File: config.mk
export PLATFORM = asap7
export DESIGN_NAME = gcm_block_scheduler_flat
export DESIGN_NICKNAME = d
export VERILOG_FILES = /design/src/rtl/gcm_pkg.sv /design/src/rtl/gcm_block_scheduler_if.sv /design/src/rtl/gcm_phase_decode.sv /design/src/rtl/gcm_block_scheduler.sv /design/src/flat_wrapper.sv
export SDC_FILE = /design/constraint.sdc
export NUM_CORES = 1
export LEC_CHECK = 0
export BUFFER_PORTS_ARGS = -buffer_cell BUFx2_ASAP7_75t_R
export CORE_MARGIN = 1
export CORE_UTILIZATION = 45
export CORNER = BC
export DETAILED_ROUTE_END_ITERATION = 8
export GPL_TIMING_DRIVEN = 0
export PLACE_DENSITY = 0.69
export SYNTH_ARGS = -nofsm -noshare
export SYNTH_HDL_FRONTEND = slang
export SYNTH_SLANG_ARGS = --single-unit
File: constraint.sdc
# times in ps, capacitances in fF
create_clock -name clk -period 770 [get_ports clk]
set_input_delay 38.5 -clock clk [delete_from_list [all_inputs] [get_ports clk]]
set_output_delay 38.5 -clock clk [all_outputs]
set_load 1 [all_outputs]
File: src/rtl/gcm_pkg.sv
// gcm_pkg: phase codes, block limits and FSM state type shared by the GCM block scheduler and tag stage
package gcm_pkg;
   localparam logic [2:0] PH_AAD   = 3'b010;
   localparam logic [2:0] PH_FIRST = 3'b000;
   localparam logic [2:0] PH_MID   = 3'b001;
   localparam logic [2:0] PH_LAST  = 3'b011;
   localparam logic [2:0] PH_ONLY  = 3'b111;
   localparam logic [2:0] PH_IDLE  = 3'b100;
   localparam int MAX_BLOCKS = 100000;
   localparam int IDX_W = 17;
   localparam logic [31:0] CTR_TEXT_BASE = 32'd2;
   typedef enum logic [1:0] {S_IDLE, S_AAD, S_TEXT, S_FIN} state_t;
endpackage

File: src/rtl/gcm_block_scheduler_if.sv
// gcm_block_scheduler_if: descriptor, per-worker ready and dispatch tag bundle
//   i_start/i_aad_bits/i_pt_bits/i_iv : descriptor, valid on i_start pulse
//   i_worker_ready                    : per-worker back-pressure, bit k = worker k
//   o_valid/o_worker_id/o_block_idx/o_counter/o_phase : dispatch tag
//   o_busy/o_done/o_error             : instance status
interface gcm_block_scheduler_if #(parameter int N_WORKERS = 4);
   import gcm_pkg::*;
   localparam int ID_W = $clog2(N_WORKERS);
   logic                 i_start;
   logic [63:0]          i_aad_bits;
   logic [63:0]          i_pt_bits;
   logic [95:0]          i_iv;
   logic [N_WORKERS-1:0] i_worker_ready;
   logic                 o_valid;
   logic [ID_W-1:0]      o_worker_id;
   logic [IDX_W-1:0]     o_block_idx;
   logic [127:0]         o_counter;
   logic [2:0]           o_phase;
   logic                 o_busy;
   logic                 o_done;
   logic                 o_error;
   modport master (
      output i_start, i_aad_bits, i_pt_bits, i_iv, i_worker_ready,
      input  o_valid, o_worker_id, o_block_idx, o_counter, o_phase, o_busy, o_done, o_error
   );
   modport slave (
      input  i_start, i_aad_bits, i_pt_bits, i_iv, i_worker_ready,
      output o_valid, o_worker_id, o_block_idx, o_counter, o_phase, o_busy, o_done, o_error
   );
endinterface

File: src/rtl/gcm_phase_decode.sv
// gcm_phase_decode: maps (valid, block_idx, aad_blocks, total) to the dispatch phase code
//   i_valid, i_block_idx, i_aad_blocks, i_total -> o_phase
module gcm_phase_decode
   import gcm_pkg::*;
(
   input  logic             i_valid,
   input  logic [IDX_W-1:0] i_block_idx,
   input  logic [IDX_W-1:0] i_aad_blocks,
   input  logic [IDX_W-1:0] i_total,
   output logic [2:0]       o_phase
);
   assign o_phase = !i_valid                                 ? PH_IDLE  :
                    i_block_idx < i_aad_blocks               ? PH_AAD   :
                    i_total - i_aad_blocks == IDX_W'(1)      ? PH_ONLY  :
                    i_block_idx == i_aad_blocks              ? PH_FIRST :
                    i_block_idx == i_total - IDX_W'(1)       ? PH_LAST  : PH_MID;
endmodule

File: src/rtl/gcm_block_scheduler.sv
// gcm_block_scheduler: turns one GCM descriptor into an in-order stream of per-block worker dispatch tags
//   clk, rst : clock, synchronous active-high reset
//   bus      : slave side of gcm_block_scheduler_if (descriptor in, dispatch tag and status out)
module gcm_block_scheduler #(
   parameter int N_WORKERS  = 4,
   parameter int MAX_BLOCKS = gcm_pkg::MAX_BLOCKS
) (
   input logic                  clk,
   input logic                  rst,
   gcm_block_scheduler_if.slave bus
);
   import gcm_pkg::*;
   localparam int ID_W = $clog2(N_WORKERS);
   state_t           r_state, w_next;
   logic [IDX_W-1:0] r_idx, r_aad, r_total;
   logic [95:0]      r_iv;
   logic             r_error;
   logic [56:0]      w_aad_blk, w_pt_blk;
   logic [64:0]      w_sum;
   logic             w_start_idle, w_over, w_accept, w_valid, w_fire;
   logic [31:0]      w_ctr;
   logic [2:0]       w_phase;
   assign w_aad_blk = bus.i_aad_bits[63:7];
   assign w_pt_blk  = bus.i_pt_bits[63:7];
   // 65-bit sum so two huge lengths can never wrap into an accepted count
   assign w_sum        = {8'd0, w_aad_blk} + {8'd0, w_pt_blk};
   assign w_start_idle = r_state == S_IDLE && bus.i_start;
   assign w_over       = w_sum > 65'(MAX_BLOCKS);
   assign w_accept     = w_start_idle && !w_over;
   assign w_valid      = r_state == S_AAD || r_state == S_TEXT;
   assign w_fire       = w_valid && bus.i_worker_ready[r_idx[ID_W-1:0]];
   assign w_ctr        = {{(32-IDX_W){1'b0}}, r_idx - r_aad} + CTR_TEXT_BASE;
   always_ff @(posedge clk) begin
      if (rst) r_state <= S_IDLE;
      else     r_state <= w_next;
   end
   always_comb begin
      w_next = r_state;
      case (r_state)
         S_IDLE:  if (w_accept) w_next = w_aad_blk != 0 ? S_AAD : w_pt_blk != 0 ? S_TEXT : S_FIN;
         S_AAD:   if (w_fire && r_idx == r_aad - IDX_W'(1)) w_next = r_total != r_aad ? S_TEXT : S_FIN;
         S_TEXT:  if (w_fire && r_idx == r_total - IDX_W'(1)) w_next = S_FIN;
         default: w_next = S_IDLE;
      endcase
   end
   always_ff @(posedge clk) begin
      if (rst) begin
         r_idx   <= '0;
         r_aad   <= '0;
         r_total <= '0;
         r_iv    <= '0;
         r_error <= 1'b0;
      end else begin
         r_error <= w_start_idle && w_over;
         if (w_accept) begin
            r_aad   <= w_aad_blk[IDX_W-1:0];
            r_total <= w_sum[IDX_W-1:0];
            r_iv    <= bus.i_iv;
            r_idx   <= '0;
         end else if (r_state == S_FIN) r_idx <= '0;
         else if (w_fire) r_idx <= r_idx + IDX_W'(1);
      end
   end
   gcm_phase_decode u_phase (
      .i_valid      (w_valid),
      .i_block_idx  (r_idx),
      .i_aad_blocks (r_aad),
      .i_total      (r_total),
      .o_phase      (w_phase)
   );
   assign bus.o_valid     = w_valid;
   assign bus.o_worker_id = r_idx[ID_W-1:0];
   assign bus.o_block_idx = r_idx;
   assign bus.o_counter   = r_state == S_TEXT ? {r_iv, w_ctr} : '0;
   assign bus.o_phase     = w_phase;
   assign bus.o_busy      = r_state != S_IDLE;
   assign bus.o_done      = r_state == S_FIN;
   assign bus.o_error     = r_error;
endmodule

File: src/flat_wrapper.sv
// flat-port wrapper written by rule: the top's interface ports become plain ports
module gcm_block_scheduler_flat import gcm_pkg::*;
#(
   parameter int N_WORKERS  = 4,
   parameter int MAX_BLOCKS = gcm_pkg::MAX_BLOCKS
)
  (clk, rst, bus_i_start, bus_i_aad_bits, bus_i_pt_bits, bus_i_iv, bus_i_worker_ready, bus_o_valid, bus_o_worker_id, bus_o_block_idx, bus_o_counter, bus_o_phase, bus_o_busy, bus_o_done, bus_o_error);
  gcm_block_scheduler_if #(.N_WORKERS(N_WORKERS)) bus_i ();
  input logic clk;
  input logic rst;
  input wire logic [$bits(bus_i.i_start)-1:0] bus_i_start;
  input wire logic [$bits(bus_i.i_aad_bits)-1:0] bus_i_aad_bits;
  input wire logic [$bits(bus_i.i_pt_bits)-1:0] bus_i_pt_bits;
  input wire logic [$bits(bus_i.i_iv)-1:0] bus_i_iv;
  input wire logic [$bits(bus_i.i_worker_ready)-1:0] bus_i_worker_ready;
  output wire logic [$bits(bus_i.o_valid)-1:0] bus_o_valid;
  output wire logic [$bits(bus_i.o_worker_id)-1:0] bus_o_worker_id;
  output wire logic [$bits(bus_i.o_block_idx)-1:0] bus_o_block_idx;
  output wire logic [$bits(bus_i.o_counter)-1:0] bus_o_counter;
  output wire logic [$bits(bus_i.o_phase)-1:0] bus_o_phase;
  output wire logic [$bits(bus_i.o_busy)-1:0] bus_o_busy;
  output wire logic [$bits(bus_i.o_done)-1:0] bus_o_done;
  output wire logic [$bits(bus_i.o_error)-1:0] bus_o_error;
  assign bus_i.i_start = bus_i_start;
  assign bus_i.i_aad_bits = bus_i_aad_bits;
  assign bus_i.i_pt_bits = bus_i_pt_bits;
  assign bus_i.i_iv = bus_i_iv;
  assign bus_i.i_worker_ready = bus_i_worker_ready;
  assign bus_o_valid = bus_i.o_valid;
  assign bus_o_worker_id = bus_i.o_worker_id;
  assign bus_o_block_idx = bus_i.o_block_idx;
  assign bus_o_counter = bus_i.o_counter;
  assign bus_o_phase = bus_i.o_phase;
  assign bus_o_busy = bus_i.o_busy;
  assign bus_o_done = bus_i.o_done;
  assign bus_o_error = bus_i.o_error;
  gcm_block_scheduler #(.N_WORKERS(N_WORKERS), .MAX_BLOCKS(MAX_BLOCKS)) u_core (.clk(clk), .rst(rst), .bus(bus_i));
endmodule
File: asap7_excerpts/config.mk
# Some lines of asap7/config.mk
# The design's config.mk overrides what is set with ?=.
export DONT_USE_CELLS          = *x1p*_ASAP7* *xp*_ASAP7*
export DONT_USE_CELLS          += SDF* ICG*
export PLACE_DENSITY ?= 0.60
export MIN_ROUTING_LAYER       ?= M2
export MIN_CLK_ROUTING_LAYER   ?= M4
export MAX_ROUTING_LAYER       ?= M7
File: asap7_excerpts/tech.lef
# Some lines of asap7/lef/asap7_tech_1x_201209.lef
LAYER M1
  TYPE ROUTING ;
  DIRECTION VERTICAL ;
  PITCH 0.036 ;
  WIDTH 0.018 ;
END M1
LAYER M2
  TYPE ROUTING ;
  DIRECTION HORIZONTAL ;
  WIDTH 0.018 ;
  PITCH 0.045 0.036 ;
END M2
LAYER M3
  TYPE ROUTING ;
  DIRECTION VERTICAL ;
  PITCH 0.036 ;
  WIDTH 0.018 ;
END M3
LAYER M4
  TYPE ROUTING ;
  DIRECTION HORIZONTAL ;
  PITCH 0.048 ;
  WIDTH 0.024 ;
END M4
LAYER M5
  TYPE ROUTING ;
  DIRECTION VERTICAL ;
  PITCH 0.048 ;
  WIDTH 0.024 ;
END M5
LAYER M6
  TYPE ROUTING ;
  DIRECTION HORIZONTAL ;
  PITCH 0.064 ;
  WIDTH 0.032 ;
END M6
LAYER M7
  TYPE ROUTING ;
  DIRECTION VERTICAL ;
  PITCH 0.064 ;
  WIDTH 0.032 ;
  TYPE ROUTING ;
  DIRECTION VERTICAL ;
END M7
# Some lines of asap7/lef/asap7sc7p5t_28_R_1x_220121a.lef
SITE asap7sc7p5t
  CLASS CORE ;
  SIZE 0.054 BY 0.270 ;
END asap7sc7p5t
File: asap7_excerpts/setRC.tcl
# Some lines of asap7/setRC.tcl
# kohm/um and fF/um, for estimates until the routed wires are extracted.
set_layer_rc -layer M2 -resistance 4.62311E-02 -capacitance 1.84542E-01
set_layer_rc -layer M3 -resistance 3.63251E-02 -capacitance 1.53955E-01
set_layer_rc -layer M4 -resistance 2.03083E-02 -capacitance 1.89434E-01
set_layer_rc -layer M5 -resistance 1.93005E-02 -capacitance 1.71593E-01
set_layer_rc -layer M6 -resistance 1.18619E-02 -capacitance 1.76146E-01
set_layer_rc -layer M7 -resistance 1.25311E-02 -capacitance 1.47030E-01
set_wire_rc -signal -resistance 3.23151E-02 -capacitance 1.73323E-01
set_wire_rc -clock -resistance 5.13971E-02 -capacitance 1.44549E-01
File: asap7_excerpts/cells.lib
/* Excerpt of the cell library that the flow read, with its values unchanged. Cells: for some kinds
   of gate, the type with the most total area after synthesis of run 1. Some cells of the worst
   setup path after layout of run 1 are included. Some of that path's arcs have their delay table,
   with only the index points near the path's slews and loads. Where several tables fit an arc's
   edges, the slowest sets its delay; tables that set no delay on this path are left out. Further
   tables are examples, with their first few index points only. All files have the units and
   conditions of the first. Other cells, attributes and tables are omitted. */
/* asap7/lib/NLDM/asap7sc7p5t_INVBUF_RVT_FF_nldm_220122.lib.gz */
library (asap7sc7p5t_INVBUF_RVT_FF_nldm_211120) {
  delay_model : table_lookup;
  capacitive_load_unit (1,ff);
  leakage_power_unit : "1pW";
  time_unit : "1ps";
  voltage_unit : "1V";
  nom_temperature : 0;
  nom_voltage : 0.77;
  operating_conditions (PVT_0P77V_0C) {
    process : 1;
    temperature : 0;
    voltage : 0.77;
  }
  lu_table_template (delay_template_7x7_x1) {
    variable_1 : input_net_transition;
    variable_2 : total_output_net_capacitance;
  }
  cell (INVx1_ASAP7_75t_R) {
    area : 0.04374;
    pin (Y) {
      direction : output;
      function : "!A";
      timing () {
        related_pin : "A";
        timing_sense : negative_unate;
        timing_type : combinational;
        cell_rise (delay_template_7x7_x1) {
          index_1 ("20, 40");
          index_2 ("1.44, 2.88, 5.76, 11.52, 23.04");
          values ( \
            "11.5546, 16.0743, 23.6779, 38.7117, 68.7532", \
            "15.3862, 21.4407, 30.6086, 45.8807, 76.0423" \
          );
        }
      }
    }
    pin (A) {
      direction : input;
      capacitance : 0.683716;
    }
  }
}
/* asap7/lib/NLDM/asap7sc7p5t_SIMPLE_RVT_FF_nldm_211120.lib.gz */
library (asap7sc7p5t_SIMPLE_RVT_FF_nldm_250407) {
  lu_table_template (delay_template_7x7) {
    variable_1 : input_net_transition;
    variable_2 : total_output_net_capacitance;
  }
  cell (AND2x2_ASAP7_75t_R) {
    area : 0.08748;
    cell_leakage_power : 91.3895;
    leakage_power () {
      value : 91.3895;
    }
    pin (Y) {
      direction : output;
      function : "(A * B)";
    }
    pin (A) {
      direction : input;
      capacitance : 0.565527;
    }
    pin (B) {
      direction : input;
      capacitance : 0.577011;
    }
  }
  cell (AND3x1_ASAP7_75t_R) {
    area : 0.08748;
    pin (Y) {
      direction : output;
      function : "(A * B * C)";
      timing () {
        related_pin : "C";
        timing_sense : positive_unate;
        timing_type : combinational;
        cell_rise (delay_template_7x7) {
          index_1 ("10, 20, 40, 80");
          index_2 ("2.88, 5.76");
          values ( \
            "24.8589, 32.8505", \
            "26.0782, 34.0846", \
            "27.9541, 36.0842", \
            "30.7353, 38.9204" \
          );
        }
      }
    }
    pin (A) {
      direction : input;
      capacitance : 0.653322;
    }
    pin (B) {
      direction : input;
      capacitance : 0.612447;
    }
    pin (C) {
      direction : input;
      capacitance : 0.645417;
    }
  }
  cell (MAJx2_ASAP7_75t_R) {
    area : 0.13122;
    pin (Y) {
      direction : output;
      function : "(A * B) + (A * C) + (B * C)";
      timing () {
        related_pin : "C";
        timing_sense : positive_unate;
        timing_type : combinational;
        when : "(!A * B)";
        cell_fall (delay_template_7x7) {
          index_1 ("5, 10, 20, 40");
          index_2 ("1.44, 2.88");
          values ( \
            "19.4787, 22.0238", \
            "20.8327, 23.3755", \
            "23.2751, 25.8125", \
            "27.2151, 29.8201" \
          );
        }
      }
    }
    pin (A) {
      direction : input;
      capacitance : 0.660089;
    }
    pin (B) {
      direction : input;
      capacitance : 1.2507;
    }
    pin (C) {
      direction : input;
      capacitance : 1.07706;
    }
  }
  cell (NOR2x1_ASAP7_75t_R) {
    area : 0.08748;
    cell_leakage_power : 45.8729;
    leakage_power () {
      value : 45.8729;
    }
    pin (Y) {
      direction : output;
      function : "(!A * !B)";
    }
    pin (A) {
      direction : input;
      capacitance : 1.08944;
    }
    pin (B) {
      direction : input;
      capacitance : 1.10419;
    }
  }
}
/* asap7/lib/NLDM/asap7sc7p5t_SEQ_RVT_FF_nldm_220123.lib */
library (asap7sc7p5t_SEQ_RVT_FF_nldm_220123) {
  lu_table_template (delay_template_7x7) {
    variable_1 : input_net_transition;
    variable_2 : total_output_net_capacitance;
  }
  power_lut_template (passive_power_template_7x1) {
    variable_1 : input_transition_time;
  }
  cell (DFFHQNx1_ASAP7_75t_R) {
    area : 0.2916;
    leakage_power () {
      value : 150.698;
    }
    pin (QN) {
      direction : output;
      function : "IQN";
      timing () {
        related_pin : "CLK";
        timing_sense : non_unate;
        timing_type : rising_edge;
        cell_fall (delay_template_7x7) {
          index_1 ("10, 20, 40");
          index_2 ("0.72, 1.44");
          values ( \
            "33.746, 37.3171", \
            "36.461, 40.0331", \
            "40.3932, 43.9543" \
          );
        }
      }
    }
    pin (CLK) {
      direction : input;
      capacitance : 0.52201;
      internal_power () {
        when : "(!D * !QN)";
        fall_power (passive_power_template_7x1) {
          index_1 ("5, 10");
          values ( \
            "0.729938, 0.724046" \
          );
        }
      }
    }
    pin (D) {
      direction : input;
      capacitance : 0.62135;
    }
    ff (IQN,IQNN) {
      clocked_on : "CLK";
      next_state : "!D";
    }
  }
}
# The excerpt's cells in the synthesized netlist of run 1
# lib_cell count total_area_um2
set synth_cell_usage {}
lappend synth_cell_usage {DFFHQNx1 150 43.740}
lappend synth_cell_usage {NOR2x1 267 23.357}
lappend synth_cell_usage {AND2x2 262 22.920}
lappend synth_cell_usage {AND3x1 93 8.136}
lappend synth_cell_usage {MAJx2 60 7.873}
lappend synth_cell_usage {INVx1 90 3.937}
lappend synth_cell_usage {{other types (36)} 1085 123.799}
lappend synth_cell_usage {total 2007 233.761}

# Worst setup path after layout of run 1, arc by arc
# Extracted parasitics: loads include the wires, and delays are computed at the effective capacitance, not at the whole load.
dict set report layout_launch {
  kind {register -> output}
  launch_clock_arrival_ps 56.1
}
# lib_cell arc edge_in_out wire_delay_in_ps in_slew_ps load_fF arc_delay_ps
set layout_arcs {}
lappend layout_arcs {DFFHQNx1 {CLK -> QN} {rise -> fall} 0.0 10.3 0.59 33.2}
lappend layout_arcs {BUFx2 {A -> Y} {fall -> fall} 0.0 11.8 7.36 22.8}
lappend layout_arcs {INVx1 {A -> Y} {fall -> rise} 1.5 23.2 7.04 27.7}
lappend layout_arcs {NAND2x1 {B -> Y} {rise -> fall} 0.3 46.7 1.71 13.7}
lappend layout_arcs {FAx1 {CI -> CON} {fall -> rise} 0.1 18.6 1.75 23.1}
lappend layout_arcs {FAx1 {CI -> CON} {rise -> fall} 0.1 39.0 2.21 26.8}
lappend layout_arcs {INVx1 {A -> Y} {fall -> rise} 0.1 36.5 1.76 16.0}
lappend layout_arcs {FAx1 {CI -> CON} {rise -> fall} 0.1 19.8 2.44 22.5}
lappend layout_arcs {MAJx2 {C -> Y} {fall -> fall} 0.2 34.7 1.23 25.8}
lappend layout_arcs {MAJx2 {C -> Y} {fall -> fall} 0.2 8.5 2.43 22.1}
lappend layout_arcs {MAJx2 {C -> Y} {fall -> fall} 0.2 11.7 1.42 21.2}
lappend layout_arcs {MAJx2 {C -> Y} {fall -> fall} 0.2 9.7 2.64 22.8}
lappend layout_arcs {XOR2x2 {B -> Y} {fall -> rise} 0.3 12.4 2.96 28.8}
lappend layout_arcs {AND3x1 {C -> Y} {rise -> rise} 0.2 13.6 4.44 29.5}
lappend layout_arcs {AND3x1 {C -> Y} {rise -> rise} 0.2 31.4 3.14 27.7}
lappend layout_arcs {AND2x2 {B -> Y} {rise -> rise} 0.1 23.7 3.01 21.9}
lappend layout_arcs {AND3x1 {C -> Y} {rise -> rise} 0.2 13.4 3.17 26.0}
lappend layout_arcs {AND2x2 {B -> Y} {rise -> rise} 0.2 23.6 1.63 19.6}
lappend layout_arcs {XOR2x2 {A -> Y} {rise -> rise} 0.1 9.3 0.60 23.2}
lappend layout_arcs {AND2x2 {B -> Y} {rise -> rise} 0.0 6.5 0.68 13.6}
lappend layout_arcs {BUFx2 {A -> Y} {rise -> rise} 0.0 6.5 1.11 12.7}
dict set report layout_capture {
  arrival_time_ps 541.3
  required_time_ps 731.5
  slack_ps 190.2
}

==> results by group, run 1 <==
Clock tree
  – # clock sinks: 150
  – CTS Buffer Depth: 2
  – Setup Buffers After CTS: 0
  – H-tree depth: 4
  – Clock-pin slew on the worst setup and hold paths: 15 ps
  – CTS root buffer: BUFx8
  – CTS buffer count: 17
  – CTS tree: built
  – # hold bufs at CTS: 0
  – # resized after CTS: 0
  – Worst-Skew Late Latency: 60 ps

Power and ir drop
  – Comb pwr share: 27.1%
  – P_leak: 200 nW
  – Clock share of power: 42.1%
  – Power Internal: 664 uW
  – Power Total: 956 uW
  – Power share of the sequential group: 30.8%
  – PD cells: 3490 nW/um^2
  – Net switching power: 291 uW
  – VDD IR-drop max: 3.04 mV
  – Switching share of power: 30.5%

Logic synthesis
  – Largest area contributor in the netlist: DFFHQNx1
  – Synth Cell Area: 234 um^2
  – Synth top area share: 18.7%
  – #FFs+latches synth: 150
  – Main area contributors after synthesis: DFFHQNx1, NOR2x1, AND2x2
  – Ys Warns: 1
  – Syn Area/Cell: 0.116 um^2
  – Post-synth ARST share: 0%
  – Main synth FF type: DFFHQNx1
  – Count of cell types in the netlist: 42
  – Post-synthesis sequential area ratio: 18.7%
  – Syn Inst Count: 2007
  – Most common library cells after synthesis: NOR2x1, AND2x2, OA21x2, DFFHQNx1, XNOR2x2
  – Most frequent cell after synthesis: NOR2x1

Hold path
  – Hold_sp: bus_i_iv[12]
  – Min-Delay Path Class: in -> reg

Global routing
  – Largest net degree at the start of global routing: 17
  – Grt total ovfl: 0
  – First-pass GRT wire length: 10.1 mm
  – Gr usage total: 13.0%
  – Via count of the first global-routing pass: 18300

Floorplanning
  – Die Y: 24.8 um
  – Rows: 84
  – Die area: 615 um^2
  – Area of the core: 516 um^2
  – Chip Width: 24.8 um
  – IO Count: 385
  – Starting Density: 45.3%

Timing
  – Setup TNS: 0 ps
  – F_max: 1720 MHz
  – Setup-failing EPs final: 0
  – Final cycle utilization of the critical path: 75.3%
  – Slew Limit Headroom: 80.7%
  – Max Slew Vio Count: 0
  – Final Skew: 5.65 ps
  – Hold Vio Cnt, Final: 0
  – Tightest Pin Transition: 61.7 ps
  – Crit path time final: 580 ps
  – RSZ-0062 raised after global routing: false

Critical path
  – WP data required: 732 ps
  – Worst Setup Start Kind: flop
  – Critical setup path kind: reg -> out
  – Worst Path Max Fanout: 7
  – FF-to-FF Start: u_core.r_state[1]$_SDFFE_PP0P_
  – Crit. Startpoint: u_core.r_aad[0]$_SDFFE_PP0P_
  – Setup crit end kind: output port
  – Crit path DAT: 541 ps

Layout
  – Fraction of layout cells with a size suffix above 1: 54.8%
  – Final nets: 2625
  – Post-Route Utilization: 53.0%
  – Area Growth Syn to Fin: 17.0%
  – Antenna cells: 0

Detailed routing
  – WL final: 6.86 mm
  – TritonRoute pass-1 iters: 4
  – Remaining DRCs: 0
  – Routed via count: 20200
  – Avg Vias per Cell: 7.85
  – Routed wl M4: 790 um
  – Antenna-violating nets left: 0
  – Drt initial violations: 314
  – Post-DR wirelength/cell: 2.67 um
  – M3 routed WL: 3.17 mm
  – WL M2: 2.60 mm

Outcome
  – Outcome: finished, final reports clean

Placement
  – # port buffers: 350
  – Placer congestion estimate: 0.619
  – Detailed Place HPWL: 5.82 mm

Run
  – Max Cap Viol: 0
worst max-delay path: stages (launching register included):
cell and delay [ps]:
DFFHQNx1 33, BUFx2 23, INVx1 28, NAND2x1 14, FAx1 23, FAx1 27
INVx1 16, FAx1 23, MAJx2 26, MAJx2 22, MAJx2 21, MAJx2 23
XOR2x2 29, AND3x1 29, AND3x1 28, AND2x2 22, AND3x1 26, AND2x2 20
XOR2x2 23, AND2x2 14, BUFx2 13
through the flow:
stage / worst slack [ps] / hold slack, ps / area, um^2 / std cells
detailed placement: 250 / 53.2 / 265 / 2538
floorplan: 285 / 52.3 / 234 / 2020
global route: 169 / 2.14 / 273 / 2570
CTS: 188 / 1.43 / 273 / 2570
global placement: 253 / 53.3 / 265 / 2538
finish: 190 / 4.06 / 273 / 2570
final timing paths:
path	depth (start not counted)	to	slack [ps]
min	3	u_core.r_iv[12]$_SDFFE_PP0P_	4
max	20	bus_o_counter[16]	190
min reg2reg	2	u_core.r_iv[85]$_SDFFE_PP0P_	54
max reg2reg	14	u_core.bus.o_block_idx[15]$_SDFFE_PP0P_	354
logic make-up (layout without fill, tap and decap cells):
kind of cell               Yosys count  in the layout  synth area share (%)
AOI/OAI and AO/OA                  454            454                  21.7
xor gates and xnor gates           193            193                  13.2
adders and majority gates           65             65                  3.80
buffers and inverters              210            592                  5.74
DFF                                150            150                  18.7
other                                1             14                0.0187
and+or+nand+nor                    934            934                  36.7
layout by cell type (no fill, tap or decap), drive strengths merged, types with 5 or more instances in the layout:
| cell type | synthesis | routed |
|---|---|---|
| INV | 90 | 96 |
| AOI22 | 5 | 5 |
| FA | 5 | 5 |
| OR4 | 31 | 31 |
| XOR2 | 92 | 92 |
| BUF | 120 | 490 |
| OR5 | 11 | 11 |
| XNOR2 | 101 | 101 |
| DFFHQN | 150 | 150 |
| AO32 | 7 | 7 |
| NOR3 | 9 | 9 |
| AND2 | 262 | 262 |
| AND3 | 93 | 93 |
| AO22 | 9 | 9 |
| CKINVDC | 0 | 6 |
| TIELO | 1 | 14 |
| AOI21 | 27 | 27 |
| OAI21 | 23 | 23 |
| OA21 | 180 | 180 |
| AND4 | 65 | 65 |
| NAND3 | 9 | 9 |
| AOI211 | 9 | 9 |
| AND5 | 22 | 22 |
| MAJ | 60 | 60 |
| OA211 | 53 | 53 |
| NAND2 | 68 | 68 |
| OR2 | 48 | 48 |
| NOR2 | 267 | 267 |
| AO221 | 20 | 20 |
| OR3 | 49 | 49 |
| AO21 | 99 | 99 |
| AO211 | 7 | 7 |
registers in the layout (all words and copies together) (netlist names):
signal,flops
u_core.r_state,2
u_core.r_iv,96
u_core.r_total,17
u_core.r_aad,17
u_core.bus.o_block_idx,17
u_core.bus.o_error,1
power groups by stage:
stage	combinational, mW	clock [mW]	sequential (mW)
after floorplan	0.192	0	0.303
after global placement	0.255	0	0.303
after detailed placement	0.256	0	0.303
after CTS	0.257	0.405	0.295
after global routing	0.267	0.415	0.294
final	0.259	0.402	0.294
routing by layer:
metal  vias up  global-route usage [%]  share of wire [%]
M7           -                       0              0.029
M6           4                       0                  0
M5           7                    3.90                4.2
M4         208                    3.61                 12
M3        1402                    25.4                 46
M2       10900                    30.4                 38
M1        7681                       -                  -
layout make-up:
cell class                      count  area (um^2)
Tie cell                           14        0.612
Tap cell                          168         4.90
Clock inverter                     12         2.68
Sequential cell                   150         43.7
Multi-Input combinational cell   1646          177
Inverter                           90         3.94
Clock buffer                       20         6.05
Timing Repair Buffer              350         25.5
Buffer                            120         9.48
Fill cell                        2781          242
No activity file was read; power rests on OpenSTA's default activity.
==> inputs of run 2 (changes only) <==
Clock period 770 ps to 560 ps, I/O delays scaled along.
==> run 2 against run 1 <==
  * Clock-buffer cell count did not move
  * Sequential share of layout area shrank 0.42 points
  * Worst setup slack got worse by 170 ps
  * Sequential cell count unchanged
  * Combinational power increased by 44%
  * Final cell count rose by 3.9%
  * Die area unchanged
  * Wire length is 1.2% higher
==> results by group, run 2 (synthesized netlist as in run 1, its figures left out) <==
Clock tree
  – CTS buffer count: 17 (unchanged)
  – CTS root buffer: BUFx8 (unchanged)
  – CTS Buffer Depth: 2 (unchanged)
  – CTS tree: built (unchanged)
  – Clock-pin slew on the worst setup and hold paths: 15 ps (about the same)
  – # clock sinks: 150 (unchanged)
  – H-tree depth: 4 (unchanged)
  – Worst-Skew Late Latency: 61 ps (was 60 ps)

Detailed routing
  – Remaining DRCs: 0 (unchanged)
  – Avg Vias per Cell: 7.75 (was 7.85)
  – Antenna-violating nets left: 0 (unchanged)
  – WL final: 6.94 mm (was 6.86 mm)
  – Drt initial violations: 316 (was 314)
  – Post-DR wirelength/cell: 2.60 um (was 2.67 um)
  – Routed via count: 20700 (was 20200)
  – TritonRoute pass-1 iters: 4 (unchanged)

Power and ir drop
  – Switching share of power: 30.4% (was 30.5%)
  – Net switching power: 405 uW (was 291 uW)
  – VDD IR-drop max: 4.54 mV (was 3.04 mV)
  – PD cells: 4740 nW/um^2 (was 3490 nW/um^2)
  – Clock share of power: 41.6% (was 42.1%)
  – Power share of the sequential group: 30.4% (was 30.8%)
  – P_leak: 205 nW (was 200 nW)
  – Comb pwr share: 28.0% (was 27.1%)
  – Power Internal: 925 uW (was 664 uW)

Placement
  – Detailed Place HPWL: 5.82 mm (unchanged)
  – Placer congestion estimate: 0.619 (unchanged)
  – # port buffers: 350 (unchanged)
  – Dpl cells: 2538 (unchanged)

Global routing
  – First-pass GRT wire length: 10.3 mm (was 10.1 mm)
  – Largest net degree at the start of global routing: 17 (unchanged)
  – Grt total ovfl: 0 (unchanged)
  – Via count of the first global-routing pass: 18800 (was 18300)
  – Gr usage total: 13.2% (was 13.0%)

Timing
  – Setup TNS: 0 ps (unchanged)
  – Final Skew: 6.32 ps (was 5.65 ps)
  – F_max: 1840 MHz
  – Hold Vio Cnt, Final: 0 (unchanged)
  – RSZ-0062 raised after global routing: false (unchanged)
  – Crit path time final: 543 ps
  – Final cycle utilization of the critical path: 96.9%
  – Slew Limit Headroom: 80.5% (was 80.7%)
  – Max Slew Vio Count: 0 (unchanged)
  – Setup-failing EPs final: 0 (unchanged)
  – Tightest Pin Transition: 62.4 ps (was 61.7 ps)

Layout
  – Most common cell after layout, fill and taps aside: BUFx2 (unchanged)
  – Max reg flops: 96 (unchanged)
  – Fraction of layout cells with a size suffix above 1: 56.7% (was 54.8%)
  – Filler instances: 2732 (was 2781)
  – Area Growth Syn to Fin: 20.1% (was 17.0%)
  – Area of the multi-input gates: 177 um^2 (about the same)
  – Antenna cells: 0 (unchanged)
  – Finished Layout Cells: 2669 (was 2570)
  – Largest Register: u_core.r_iv (unchanged)
  – Commonest cells after routing, fill and taps aside: BUFx2, NOR2x1, AND2x2 (unchanged)
  – Storage cell area: 43.7 um^2 (unchanged)
  – Final nets: 2724 (was 2625)

Floorplanning
  – IO Count: 385 (unchanged)
  – Die area: 615 um^2 (unchanged)
  – Starting Density: 45.3% (unchanged)
  – Area of the core: 516 um^2 (unchanged)
  – Die Y: 24.8 um (unchanged)
  – Chip Width: 24.8 um (unchanged)
  – Rows: 84 (unchanged)

Critical path
  – Crit path top cell by count: MAJx2 (unchanged)
  – CP Cell Sequence: BUFx3, INVx3, NAND2x1, FAx1, FAx1, INVx1, FAx1, MAJx2, MAJx2, MAJx2, MAJx2, XOR2x2, AND3x2, AND3x1, AND2x2, AND3x1, AND2x2, XOR2x2, AND2x2, BUFx2 (was BUFx2, INVx1, NAND2x1, FAx1, FAx1, INVx1, FAx1, MAJx2, MAJx2, MAJx2, MAJx2, XOR2x2, AND3x1, AND3x1, AND2x2, AND3x1, AND2x2, XOR2x2, AND2x2, BUFx2)
  – FF-to-FF Start: u_core.r_state[1]$_SDFFE_PP0P_ (unchanged)
  – Crit path depth: 20 (unchanged)
  – WP buf/inv: 4 (unchanged)
  – WP data required: 532 ps (was 732 ps)
  – Critical setup path kind: reg -> out (unchanged)
  – CP max stage delay: 34 ps (was 33 ps)
  – Slowest-stage cell, CP: DFFHQNx1 (unchanged)
  – Setup crit end kind: output port (unchanged)
  – RR Endpoint: u_core.bus.o_block_idx[15]$_SDFFE_PP0P_ (unchanged)
  – Crit. Startpoint: u_core.r_aad[0]$_SDFFE_PP0P_ (unchanged)
  – R2R Setup Slk: 144 ps (was 354 ps)
  – Largest delay share family, worst path: adder cells (unchanged)
  – Crit path to: bus_o_counter[16] (unchanged)
  – Reg2Reg Depth: 14 (unchanged)
  – Worst Path Max Fanout: 7 (unchanged)
  – Crit path DAT: 515 ps (was 541 ps)
  – Worst Setup Start Kind: flop (unchanged)

Hold path
  – Hold Path Depth: 3 (unchanged)
  – Min-Delay Path Class: in -> reg (unchanged)
  – Hold_sp: rst (was bus_i_iv[12])

Run
  – Max Cap Viol: 0 (unchanged)

Outcome
  – Outcome: finished, final reports clean (unchanged)
run 2: cell count changes in the layout (fill, tap and decap cells not counted), sizes merged:
cell | before | now
BUF | 490 | 589
run 2: worst register-to-register path: stages, from the launching register on:
cell and delay (ps):
DFFHQNx1 34, BUFx2 25, INVx1 17, NAND2x1 14, AND2x2 26, OR4x1 37
OR3x1 32, OR2x2 24, OR3x1 31, OR3x1 33, OR3x1 32, OR3x1 32
OR3x1 32, XNOR2x2 24, AND2x2 14
run 2: power groups by stage:
stage	clock, mW	combinational [mW]	sequential (mW)
CTS	0.557	0.369	0.405
global placement	0	0.351	0.417
global route	0.570	0.384	0.404
finish	0.553	0.373	0.405
floorplan	0	0.264	0.417
detailed placement	0	0.352	0.417
run 2: worst min path at each step:
stage,end,slack [ps]
after floorplan,u_core.bus.o_error$_SDFF_PP0_,44
after global placement,u_core.r_iv[10]$_SDFFE_PP0P_,53
after detailed placement,u_core.r_iv[21]$_SDFFE_PP0P_,53
after CTS,u_core.r_aad[8]$_SDFFE_PP0P_,3
after global routing,u_core.r_aad[8]$_SDFFE_PP0P_,3
final,u_core.bus.o_block_idx[3]$_SDFFE_PP0P_,2
run 2: layer usage:
metal,global-route usage [%],wire (um)
M3,26.1,3260
M4,3.39,777
M2,30.8,2630
M6,0,0
M5,3.66,264
M7,0,0
run 2: layout make-up:
cell class              count  share of cell area [%]
clock inverters            12                   0.955
flip-flops and latches    150                    15.6
inverters                  90                    1.42
well taps                 168                    1.74
tie cells                  14                   0.218
clock buffers              20                    2.15
plain buffers             120                    3.38
multi-input cells        1646                    62.9
repair buffers            449                    11.7
run 2: what timing repair did:
item / 4_1_cts / 5_1_grt
hold buffers: 97 / 0
cloned: 0 / 0
setup buffers: 1 / 1
hold endpoints to repair: 97 / 0
pin swaps: 2 / 2
resized for setup: 3 / 2
endpoints found under the setup margin: 1 / 2
run 2: stage by stage:
| step | hold WS [ps] | cell area [um^2] | util, % | power (mW) | worst slack (ps) |
|---|---|---|---|---|---|
| floorplan | 43.9 | 234 | - | 0.681 | 85.4 |
| global placement | 53.3 | 265 | 51.3 | 0.768 | 53.3 |
| detailed placement | 53.2 | 265 | 51.3 | 0.770 | 50.5 |
| CTS | 2.75 | 281 | 54.4 | 1.33 | 0.930 |
| global route | 2.73 | 281 | 54.5 | 1.36 | 0.587 |
| finish | 2.31 | 281 | 54.5 | 1.33 | 17.4 |
